[config.mk]
export PLATFORM = asap7
export DESIGN_NAME = alu_exec
export DESIGN_NICKNAME = d
export VERILOG_FILES = /design/src/rtl/alu_exec_pkg.sv /design/src/rtl/mul8_seq.sv /design/src/rtl/alu_exec.sv
export SDC_FILE = /design/constraint.sdc
export NUM_CORES = 1
export LEC_CHECK = 0
export BUFFER_PORTS_ARGS = -buffer_cell BUFx2_ASAP7_75t_R
export CAP_MARGIN = 30
export CORE_AREA = 1 1 8.5 8.7
export CORNER = TC
export CTS_CLUSTER_DIAMETER = 25
export DETAILED_ROUTE_END_ITERATION = 10
export DIE_AREA = 0 0 9.5 9.7
export PLACE_DENSITY_LB_ADDON = 0.12
export SYNTH_ARGS = -nofsm -noshare
export SYNTH_HDL_FRONTEND = slang
export SYNTH_SLANG_ARGS = --single-unit
[constraint.sdc]
# times in ps, capacitances in fF
create_clock -name CLK -period 580 [get_ports CLK]
set_input_delay 87 -clock CLK [delete_from_list [all_inputs] [get_ports CLK]]
set_output_delay 87 -clock CLK [all_outputs]
set_load 2 [all_outputs]
[src/rtl/alu_exec_pkg.sv]
// alu_exec_pkg: shared widths, op-code and FSM encodings, and the
// single-cycle ALU evaluation used by the alu_exec execute stage.
package alu_exec_pkg;

   localparam int DATA_W = 8;
   localparam int IDX_W  = 3;
   localparam int PROD_W = 2 * DATA_W;

   typedef enum logic [2:0] {
      OP_ADD = 3'b000,
      OP_SUB = 3'b001,
      OP_AND = 3'b010,
      OP_OR  = 3'b011,
      OP_XOR = 3'b100,
      OP_SHL = 3'b101,
      OP_SHR = 3'b110,
      OP_MUL = 3'b111
   } op_e;

   typedef enum logic [1:0] {
      ST_IDLE = 2'b00,
      ST_MUL  = 2'b01,
      ST_WB   = 2'b10
   } state_e;

   typedef struct packed {
      logic              cf;
      logic [DATA_W-1:0] data;
   } alu_res_t;

   // Single-cycle ALU result and carry/borrow. MUL is not handled here:
   // it goes through the sequential multiplier and yields zeros.
   function automatic alu_res_t alu_eval(input op_e op,
                                         input logic [DATA_W-1:0] a,
                                         input logic [DATA_W-1:0] b);
      alu_res_t          res;
      logic [DATA_W:0]   wide;
      wide     = 9'd0;
      res.cf   = 1'b0;
      res.data = 8'h00;
      case (op)
         OP_ADD: begin
            wide     = {1'b0, a} + {1'b0, b};
            res.cf   = wide[DATA_W];
            res.data = wide[DATA_W-1:0];
         end
         OP_SUB: begin
            // ninth bit of the 9-bit difference is the borrow (a < b)
            wide     = {1'b0, a} - {1'b0, b};
            res.cf   = wide[DATA_W];
            res.data = wide[DATA_W-1:0];
         end
         OP_AND:  res.data = a & b;
         OP_OR:   res.data = a | b;
         OP_XOR:  res.data = a ^ b;
         OP_SHL:  res.data = a << b[2:0];
         OP_SHR:  res.data = a >> b[2:0];
         default: begin
            res.cf   = 1'b0;
            res.data = 8'h00;
         end
      endcase
      return res;
   endfunction

endpackage

[src/rtl/mul8_seq.sv]
// mul8_seq: 8x8 unsigned shift-add multiplier, one multiplier bit per
// clock, LSB first. Present only when ALU_EXEC_MUL_EN is defined.
// 'product' shows the accumulator including the step being applied this
// cycle, so it is the final product while 'done' is high.
`ifdef ALU_EXEC_MUL_EN
module mul8_seq
   import alu_exec_pkg::*;
(
   input  logic              CLK,
   input  logic              RST,
   input  logic              start,
   input  logic [DATA_W-1:0] a,
   input  logic [DATA_W-1:0] b,
   output logic [2:0]        count,
   output logic              done,
   output logic [PROD_W-1:0] product
);

   logic [PROD_W-1:0] mcand_r;
   logic [PROD_W-1:0] acc_r;
   logic [PROD_W-1:0] acc_next_s;
   logic [DATA_W-1:0] mplier_r;
   logic [2:0]        cnt_r;
   logic              run_r;

   // One shift-add step: add the shifted multiplicand when the current multiplier bit is set
   always_comb begin
      acc_next_s = acc_r;
      if (mplier_r[0]) begin
         acc_next_s = acc_r + mcand_r;
      end else begin
         acc_next_s = acc_r;
      end
   end

   // Capture operands on start, then run eight iterations and stop
   always_ff @(posedge CLK) begin
      if (RST) begin
         mcand_r  <= 16'h0000;
         acc_r    <= 16'h0000;
         mplier_r <= 8'h00;
         cnt_r    <= 3'd0;
         run_r    <= 1'b0;
      end else if (start) begin
         mcand_r  <= {8'h00, a};
         acc_r    <= 16'h0000;
         mplier_r <= b;
         cnt_r    <= 3'd0;
         run_r    <= 1'b1;
      end else if (run_r) begin
         acc_r    <= acc_next_s;
         mcand_r  <= {mcand_r[PROD_W-2:0], 1'b0};
         mplier_r <= {1'b0, mplier_r[DATA_W-1:1]};
         cnt_r    <= cnt_r + 3'd1;
         if (cnt_r == 3'd7) begin
            run_r <= 1'b0;
         end else begin
            run_r <= 1'b1;
         end
      end
   end

   assign count   = cnt_r;
   assign done    = run_r & (cnt_r == 3'd7);
   assign product = acc_next_s;

endmodule
`endif

[src/rtl/alu_exec.sv]
// alu_exec: execute stage feeding the register-file write-back port.
// ALU ops complete in one cycle; MUL (only when ALU_EXEC_MUL_EN is
// defined) runs on mul8_seq and writes back nine cycles after accept.
// Without ALU_EXEC_MUL_EN, op 111 is accepted as a no-op and busy is 0.
module alu_exec
   import alu_exec_pkg::*;
(
   input  logic              CLK,
   input  logic              RST,
   input  logic              start,
   input  logic [2:0]        op,
   input  logic [IDX_W-1:0]  dst,
   input  logic [DATA_W-1:0] R1,
   input  logic [DATA_W-1:0] R2,
   output logic              busy,
   output logic              wd,
   output logic [IDX_W-1:0]  wdpick,
   output logic [DATA_W-1:0] data,
   output logic              zf,
   output logic              cf
);

   state_e            state_r;
   state_e            state_next_s;
   logic              busy_r;
   logic              busy_next_s;
   logic              wd_r;
   logic              wd_next_s;
   logic [IDX_W-1:0]  pick_r;
   logic [IDX_W-1:0]  pick_next_s;
   logic [DATA_W-1:0] data_r;
   logic [DATA_W-1:0] data_next_s;
   logic              zf_r;
   logic              zf_next_s;
   logic              cf_r;
   logic              cf_next_s;
   alu_res_t          alu_s;

   assign alu_s = alu_eval(op_e'(op), R1, R2);

`ifdef ALU_EXEC_MUL_EN
   logic              mul_start_s;
   logic              mul_done_s;
   logic [2:0]        mul_count_s;
   logic [PROD_W-1:0] mul_product_s;
   logic [IDX_W-1:0]  mul_dst_r;

   mul8_seq u_mul (
      .CLK     (CLK),
      .RST     (RST),
      .start   (mul_start_s),
      .a       (R1),
      .b       (R2),
      .count   (mul_count_s),
      .done    (mul_done_s),
      .product (mul_product_s)
   );

   // Latch the destination at accept so later dst changes cannot retarget the multiply
   always_ff @(posedge CLK) begin
      if (RST) begin
         mul_dst_r <= 3'd0;
      end else if (mul_start_s) begin
         mul_dst_r <= dst;
      end
   end
`endif

   // Next-state and write-back decode; outputs hold unless an op writes back
   always_comb begin
      state_next_s = state_r;
      busy_next_s  = busy_r;
      wd_next_s    = 1'b0;
      pick_next_s  = pick_r;
      data_next_s  = data_r;
      zf_next_s    = zf_r;
      cf_next_s    = cf_r;
`ifdef ALU_EXEC_MUL_EN
      mul_start_s  = 1'b0;
`endif
      case (state_r)
         ST_IDLE: begin
            if (start) begin
               if (op_e'(op) == OP_MUL) begin
`ifdef ALU_EXEC_MUL_EN
                  mul_start_s  = 1'b1;
                  busy_next_s  = 1'b1;
                  state_next_s = ST_MUL;
`else
                  state_next_s = ST_IDLE;
`endif
               end else begin
                  wd_next_s   = 1'b1;
                  pick_next_s = dst;
                  data_next_s = alu_s.data;
                  cf_next_s   = alu_s.cf;
                  zf_next_s   = (alu_s.data == 8'h00);
               end
            end else begin
               state_next_s = ST_IDLE;
            end
         end
`ifdef ALU_EXEC_MUL_EN
         ST_MUL: begin
            // leave one cycle early so the final step lands together with write-back
            if (mul_count_s == 3'd6) begin
               state_next_s = ST_WB;
            end else begin
               state_next_s = ST_MUL;
            end
         end
         ST_WB: begin
            if (mul_done_s) begin
               wd_next_s    = 1'b1;
               pick_next_s  = mul_dst_r;
               data_next_s  = mul_product_s[DATA_W-1:0];
               cf_next_s    = (mul_product_s[PROD_W-1:DATA_W] != 8'h00);
               zf_next_s    = (mul_product_s[DATA_W-1:0] == 8'h00);
               busy_next_s  = 1'b0;
               state_next_s = ST_IDLE;
            end else begin
               state_next_s = ST_WB;
            end
         end
`endif
         default: begin
            state_next_s = ST_IDLE;
            busy_next_s  = 1'b0;
         end
      endcase
   end

   // State and registered outputs; reset aborts any multiply and clears the flags
   always_ff @(posedge CLK) begin
      if (RST) begin
         state_r <= ST_IDLE;
         busy_r  <= 1'b0;
         wd_r    <= 1'b0;
         pick_r  <= 3'd0;
         data_r  <= 8'h00;
         zf_r    <= 1'b0;
         cf_r    <= 1'b0;
      end else begin
         state_r <= state_next_s;
         busy_r  <= busy_next_s;
         wd_r    <= wd_next_s;
         pick_r  <= pick_next_s;
         data_r  <= data_next_s;
         zf_r    <= zf_next_s;
         cf_r    <= cf_next_s;
      end
   end

   assign busy   = busy_r;
   assign wd     = wd_r;
   assign wdpick = pick_r;
   assign data   = data_r;
   assign zf     = zf_r;
   assign cf     = cf_r;

endmodule

### After elaboration in Yosys (flattened, before gate mapping)

Index checks and enable logic that the tools add are counted.

* register bits after elaboration: 14
* input port bits: 25
* output and inout bits: 15
* word-level logic and storage cells: 28

* $add $sub $neg: 2
* equality and inequality tests: 7
* shift-type cells: 2
* multiplexer cells: 3
* bitwise gates (word level): 5
* reduce and logical (&&, ||, !) cells: 4

Operators with widths (number)
* 8-bit case mux with 7 select lines: 1
* 3-bit == test (second input constant): 4
* 8-bit by 8-bit adder with 9-bit output: 1
* 8-bit by 8-bit subtractor with 9-bit output: 1
* 8-bit AND: 1
* 8-bit logical NOT: 1
* 8-bit bitwise OR: 1
* 8-bit by 3-bit << shifter with 8-bit output: 1
* 8-bit by 3-bit right shift with 8-bit output: 1
* 8-bit XOR: 1
* 3-bit by 2-bit == test with 1-bit output (second input constant): 2
* 3-bit by 1-bit == test with 1-bit output (second input constant): 1
* 3-bit logical NOT: 1
* 1-bit NOT: 2
* 1-bit case mux with 2 select lines: 1
* 2-bit AND reduction: 1
* 2-bit OR reduction: 1
* 1-bit 2-to-1 mux: 1

### Depth between registers and ports, before layout

Gate-level depths: netlist (run 1).

* depth in word-level cells: 3
* depth in mapped cells: 17
* gate-level depth less buffers: 16

### Least setup slack after synthesis (run 1)

OpenSTA, ideal clock, no wires.

* path kind: input port to flip-flop
* start point: input port R2[0]
* end point: register zf_r (netlist: zf)
* library setup time: 20.3 ps
* arrival time: 520.5 ps
* data required time: 559.7 ps
* slack: 39.2 ps
* cell stages on the path: 17
* path buffers: 2
* cells stage by stage: BUFx6f -> BUFx6f -> AND2x2 -> FAx1 -> MAJx2 -> MAJx2 -> MAJx2 -> MAJx2 -> MAJx2 -> FAx1 -> OR4x1 -> INVx1 -> AO221x1 -> OR3x1 -> AOI21x1 -> AND4x1 -> AO32x2

* cells in the longest elaborated chain, start to end: 3
* elaborated cells on any way between the ends: 9
* classes of those cells: 2 x add/sub; 2 x shift; 1 x mux; 3 x bitwise; 1 x reduce/logical

RTL lines
* from (decl): line alu_exec.sv:14 `input logic [DATA_W-1:0] R2,`
* 8-bit by 8-bit subtractor with 9-bit output, or another cell as far along: line alu_exec_pkg.sv:49 `wide = {1'b0, a} - {1'b0, b};`
* 8-bit case mux with 7 select lines *: line alu_exec_pkg.sv:41 `case (op)`
* 8-bit logical NOT *: line alu_exec.sv:97 `zf_next_s = (alu_s.data == 8'h00);`
* to (signal assigned): line alu_exec.sv:149 `zf_r <= zf_next_s;`
* to (decl): line alu_exec.sv:33 `logic zf_r;`

Every way passes the cells marked *; elsewhere a longest branch is shown, timed or not.
A chain may end at the register's enable or synchronous reset.

### Worst setup path after layout (run 1)

* start point: input port R1[0]
* end point: register zf_r (netlist: zf)

* cells in the longest elaborated chain, start to end: 3
* elaborated cells on any way between the ends: 9
* classes of those cells: 2 x add/sub; 2 x shift; 1 x mux; 3 x bitwise; 1 x reduce/logical

RTL lines
* from (decl): line alu_exec.sv:13 `input logic [DATA_W-1:0] R1,`
* 8-bit by 8-bit subtractor with 9-bit output, or another cell as far along: line alu_exec_pkg.sv:49
* 8-bit case mux with 7 select lines *: line alu_exec_pkg.sv:41
* 8-bit logical NOT *: line alu_exec.sv:97

Marked as above.

==> results of run 1 <==
sequential cells by signal, indices dropped and copies added, names as in the netlist:
register and cells:
wd 1, zf 1, data 8, wdpick 3
cf 1
cell usage after synthesis, types with 10 or more instances:
cell type,instances
OR3x1,13
OR2x2,11
AND2x2,14
OA211x2,27
MAJx2,13
INVx1,35
OA21x2,10
BUFx2,16
AND3x1,13
NAND2x1,16
AO21x1,16
DFFHQNx1,14
cells by family after synthesis:
kind of cell / count (synthesis) / share of synthesized area, %
AOI/OAI and AO/OA: 94 / 36.4
and+or+nand+nor: 90 / 25.9
buffers and inverters: 61 / 11.6
adders and majority gates: 17 / 7.96
DFF: 14 / 12.9
xor gates and xnor gates: 10 / 5.06
other: 1 / 0.138
per-layer routing:
layer  vias to the layer above  track usage (%)  share of wire, %  wire [um]
M7                           -                0                 0          0
M6                           0                0                 0          0
M5                           0             2.43               3.0         21
M4                          25             1.08                11         78
M3                         184             19.3                51        360
M2                        1471             22.1                35        251
M1                        1069                -                 -          -
metrics by stage:
step / util (%) / total power, mW / instance area, um^2 / hold WS [ps] / worst slack [ps]
floorplan: - / 0.0843 / 31.7 / 55.8 / 39.2
global placement: 61.2 / 0.0934 / 34.5 / 59.3 / 29.0
detailed placement: 61.2 / 0.0936 / 34.5 / 59.0 / 23.5
CTS: 61.6 / 0.106 / 34.7 / 59.2 / 71.5
global route: 61.6 / 0.109 / 34.7 / 63.5 / 57.6
finish: 61.6 / 0.107 / 34.7 / 59.2 / 69.5
report_power, final:
part | leakage (nW) | switching, mW | total (mW) | internal [mW]
clock network | 0.205 | 0.00835 | 0.0137 | 0.00536
registers | 3.16 | 0.000800 | 0.0319 | 0.0311
logic | 23.5 | 0.0321 | 0.0608 | 0.0287
total | 26.8 | 0.0413 | 0.107 | 0.0652
area by class of cell:
class                   instances  area share [%]
clock buffers                   3           0.630
inverters                      39            5.21
multi-input cells             211            68.8
flip-flops and latches         14            11.8
well taps                      56            4.70
tie cells                       1           0.126
repair buffers                 41            8.74
layout by cell type (no fill, tap or decap), types with 2 or more instances in the layout:
master    count
OA211x2      27
OR4x1         5
NOR2x1        9
AO22x1        3
OR2x2        11
AND2x2       14
MAJx2        13
INVx2         2
AOI211x1      5
NAND2x1      16
FAx1          4
BUFx3         3
INVx1        35
AND3x1       13
AOI22x1       2
AOI221x1      6
AOI21x1       5
OA21x2       10
BUFx2        41
AO33x2        2
AND4x1        6
OAI21x1       6
OR3x1        13
DFFHQNx1     14
XNOR2x2       6
AO32x1        4
AO21x1       16
XOR2x2        4
AO221x1       5
worst max-delay path: cells and delay by family:
family	cells	cell delay [ps]
fa+ha+maj	7	223
simple gates	4	108
compound gates	3	75
buf+inv	3	44
final timing paths:
| check | endpoint | slack (ps) | cells past startpoint |
|---|---|---|---|
| worst max register to register | zf | 459 | 3 |
| worst max-delay path | zf | 70 | 17 |
| worst min register to register | data[4] | 59 | 1 |
| worst min-delay path | data[4] | 59 | 1 |
==> impl_metrics.csv, run 1 <==
group,metric,value,unit
drt,remaining_drc_errors,0,
clocking,clock_sinks,14,
clocking,cts_tree,"done",
clocking,clock_latency,41,ps
synth,syn-num-nets,316,
timing,tns,0,ps
placed_design,gp_congestion,0.562,
timing,hold_viol,0,
worst_setup_path,critPathKind,"input port to register",
clocking,cts_resized,0,
synth,synthDistinctLibCells,39,
synth,synth_top_area_share,12.9,%
synth,synth_seq_cells,14,
floorplanning,rows,28,
synth,syn-cell-area,31.7,um^2
drt,drt_iter0_drc,57,
drt,drt-pass1-iter-count,4,
layout,seq_area,4.08,um^2
floorplanning,die_area,92.2,um^2
timing,period_needed,510,ps
worst_setup_path,arrival,540,ps
floorplanning,dieHeight,9.70,um
floorplanning,die_w,9.50,um
synth,yosysSeqAreaShare,12.9,%
grt,grt_pass1_wl,1.13,mm
synth,yosys-top-cells-area,"DFFHQNx1 (13%), OA211x2 (9.9%), MAJx2 (5.4%)",
floorplanning,io_pins,40,
timing,rsz0062_at_grt,"false",
worst_setup_path,start_kind,"input port",
clocking,clock_path_buffers,2,
worst_setup_path,crit_slowest_cell,"MAJx2",
synth,syn_area_per_cell,0.110,um^2
worst_setup_path,crit_chain,"BUFx2, INVx1, AND2x2, FAx1, MAJx2, MAJx2, MAJx2, MAJx2, MAJx2, FAx1, OR4x1, INVx1, AO221x1, OR3x1, AOI21x1, AND4x1, AO32x2",
drt,wl_per_cell,1.95,um
synth,synth_cells,287,
clocking,clk_pin_slew_worst_paths,23,ps
drt,vias,2749,
pwr,max-vdd-ir-drop,0.496,mV
clocking,cts_hold_buffers,0,
worst_setup_path,slowest_delay,37,ps
grt,grt_usage,9.32,%
synth,synth_ff_type,"DFFHQNx1",
hold_path,hp-class,"register to register",
worst_setup_path,crit_path_end_kind,"register",
placed_design,dp.cells,362,
timing,fmax,1960,MHz
layout,fin_nets,340,
layout,nFillCells,358,
worst_setup_path,cp_common_cell,"MAJx2",
timing,post-route-period-util,88.0,%
drt,postRouteAntennaNets,0,
pwr,p_leak,26.8,nW
grt,overflow,0,
synth,synth_top_cell_by_area,"DFFHQNx1",
layout,area_growth,9.52,%
clocking,cts_setup_buffers,0,
worst_setup_path,reg2reg_from,"zf",
placed_design,port_buffers,38,
grt,first_global_vias,2465,
timing,finalClockSkew,0,ps
layout,drive_gt1_share,45.3,%
timing,tightest_slew,117,ps
layout,num_antenna_cells,0,
drt,drt_wl_total,711,um
floorplanning,start_util,56.3,%
synth,yosys_warnings,1,
placed_design,hpwl,566,um
worst_setup_path,crit_path_start,"R1[0]",
clocking,cts_buffers,3,
grt,grt_max_degree,23,
synth,synth_async_sr_flop_share,0,%
pwr,power_density,3070,mW/mm^2
clocking,htreeDepth,1,
hold_path,hp-start,"data[4]",
timing,setup_violations,0,
worst_setup_path,crit_required,609,ps
layout,stdcell_count,365,
layout,multiInputGateArea,23.9,um^2
clocking,cts_root_buffer,"BUFx2",
floorplanning,fp.coreArea,56.3,um^2
drt,via_per_inst,7.53,
worst_setup_path,cp_max_fo,4,
timing,slew-limit-headroom,63.3,%
timing,slew_viol_final,0,
flow_run,cap_violations,0,
outcome,status,"completed",
(Power assumes the default switching activity.)
==> inputs of run 2 (changes only) <==
--- a/config.mk
+++ b/config.mk
@@ -7,11 +7,12 @@
 export LEC_CHECK = 0
 export BUFFER_PORTS_ARGS = -buffer_cell BUFx2_ASAP7_75t_R
 export CAP_MARGIN = 30
-export CORE_AREA = 1 1 8.5 8.7
+export CORE_AREA = 0.8 0.8 8.3 8.5
 export CORNER = TC
 export CTS_CLUSTER_DIAMETER = 25
 export DETAILED_ROUTE_END_ITERATION = 10
-export DIE_AREA = 0 0 9.5 9.7
+export DIE_AREA = 0 0 9.1 9.3
+export HOLD_SLACK_MARGIN = 12.0
 export PLACE_DENSITY_LB_ADDON = 0.12
 export SYNTH_ARGS = -nofsm -noshare
 export SYNTH_HDL_FRONTEND = slang
==> run 2 against run 1 <==
Effect of this change:
- hold slack got worse by 0.55 ps
- total power increased by 3.8%
- clock power increased by 29%
- register-to-register slack about the same
- critical endpoint unchanged
==> impl_metrics.csv, run 2 (same netlist as run 1, synthesis figures left out) <==
group,metric,value,unit
drt,wl_m4,78,um
placed_design,gp_congestion,0.567,
layout,mostFrequentLayoutCell,"BUFx2",
grt,grt_usage,10.2,%
hold_path,hp-class,"register to register",
timing,whs,58.7,ps
drt,remaining_drc_errors,0,
pwr,power,0.111,mW
timing,post-route-period-util,87.8,%
grt,first_global_vias,2427,
layout,drive_gt1_share,45.5,%
worst_setup_path,arrival,541,ps
clocking,cts_root_buffer,"BUFx2",
timing,slew-limit-headroom,62.1,%
clocking,clk_pin_slew_worst_paths,26,ps
layout,finish.utilization,61.8,%
worst_setup_path,cp_max_fo,4,
drt,via_per_inst,7.47,
clocking,cts_setup_buffers,0,
layout,largest_reg_flops,8,
placed_design,place_worst_setup_slack,22.3,ps
worst_setup_path,start_kind,"input port",
drt,postRouteAntennaNets,0,
timing,fmax,1960,MHz
drt,dr_wl_m3,370,um
timing,tightest_slew,121,ps
floorplanning,die_area,84.6,um^2
clocking,cts_tree,"done",
floorplanning,rows,28,
worst_setup_path,crit_slowest_cell,"MAJx2",
drt,wl_per_cell,1.93,um
timing,setup_slack,70.5,ps
worst_setup_path,slowest_delay,37,ps
drt,drt-pass1-iter-count,4,
timing,slew_viol_final,0,
clocking,clock_path_buffers,2,
grt,grt_max_degree,23,
pwr,power_density,3170,mW/mm^2
worst_setup_path,crit_required,611,ps
worst_setup_path,worst-r2r-setup-slack,460,ps
clocking,htreeDepth,1,
drt,vias,2733,
floorplanning,start_util,56.3,%
clocking,cts_resized,0,
drt,drt_iter0_drc,128,
clocking,cts_buffers,3,
layout,num_antenna_cells,0,
drt,wl_m2,242,um
floorplanning,io_pins,40,
pwr,p_leak,27.0,nW
layout,stdcell_count,366,
clocking,clock_latency,43,ps
timing,period_needed,510,ps
layout,fin_nets,340,
timing,finalClockSkew,0,ps
layout,final_cell_mix,"BUFx2 (41), INVx1 (35), OA211x2 (27)",
outcome,status,"completed",
worst_setup_path,critPathKind,"input port to register",
placed_design,port_buffers,38,
timing,rsz0062_at_grt,"false",
worst_setup_path,cp_common_cell,"MAJx2",
grt,grt_pass1_wl,1.12,mm
grt,overflow,0,
layout,area_growth,9.89,%
placed_design,dp.cells,362,
drt,drt_wl_total,706,um
worst_setup_path,crit_path_end_kind,"register",
clocking,cts_hold_buffers,0,
timing,hold_viol,0,
flow_run,cap_violations,0,
timing,setup_violations,0,
floorplanning,die_w,9.10,um
floorplanning,fp.coreArea,56.3,um^2
timing,tns,0,ps
layout,fin_area,34.8,um^2
worst_setup_path,crit_chain,"BUFx2, INVx1, AND2x2, FAx1, MAJx2, MAJx2, MAJx2, MAJx2, MAJx2, FAx1, OR4x1, INVx1, AO221x1, OR3x1, AOI21x1, AND4x1, AO32x2",
placed_design,hpwl,562,um
pwr,max-vdd-ir-drop,0.497,mV
placed_design,placed_cell_area,34.5,um^2
floorplanning,dieHeight,9.30,um
clocking,clock_sinks,14,
==> run 2: where the power goes <==
part	total, mW	switching, mW	internal, mW	leakage, nW
Clock	0.0177	0.00930	0.00844	0.341
Combinational	0.0609	0.0321	0.0287	23.5
Sequential	0.0319	0.000804	0.0311	3.16
==> run 2: worst paths after layout <==
check	startpoint	end	cells after the start
max	R1[0]	zf	17
min	data[4]	data[4]	1
max reg2reg	zf	zf	3
min reg2reg	data[4]	data[4]	1
==> run 2: area by class of cell <==
class / instances / area, um^2
repair buffers: 41 / 3.03
clock buffers: 4 / 0.335
multi-input cells: 211 / 23.9
fillers: 345 / 21.5
inverters: 39 / 1.81
well taps: 56 / 1.63
tie cells: 1 / 0.0437
flip-flops and latches: 14 / 4.08
==> run 2: critical path, delay by kind of cell <==
family,cells,cell delay [ps]
and+or+nand+nor,4,109
adders and majority gates,7,223
AOI/OAI and AO/OA,3,76
buffers and inverters,3,44
==> run 2: routing by layer <==
layer	GRT usage, %	up-vias	share of wire (%)
M7	0	-	0
M6	0	0	0
M5	1.95	0	1.8
M4	1.71	23	11
M3	22.1	186	52
M2	23.1	1454	34
M1	-	1070	-
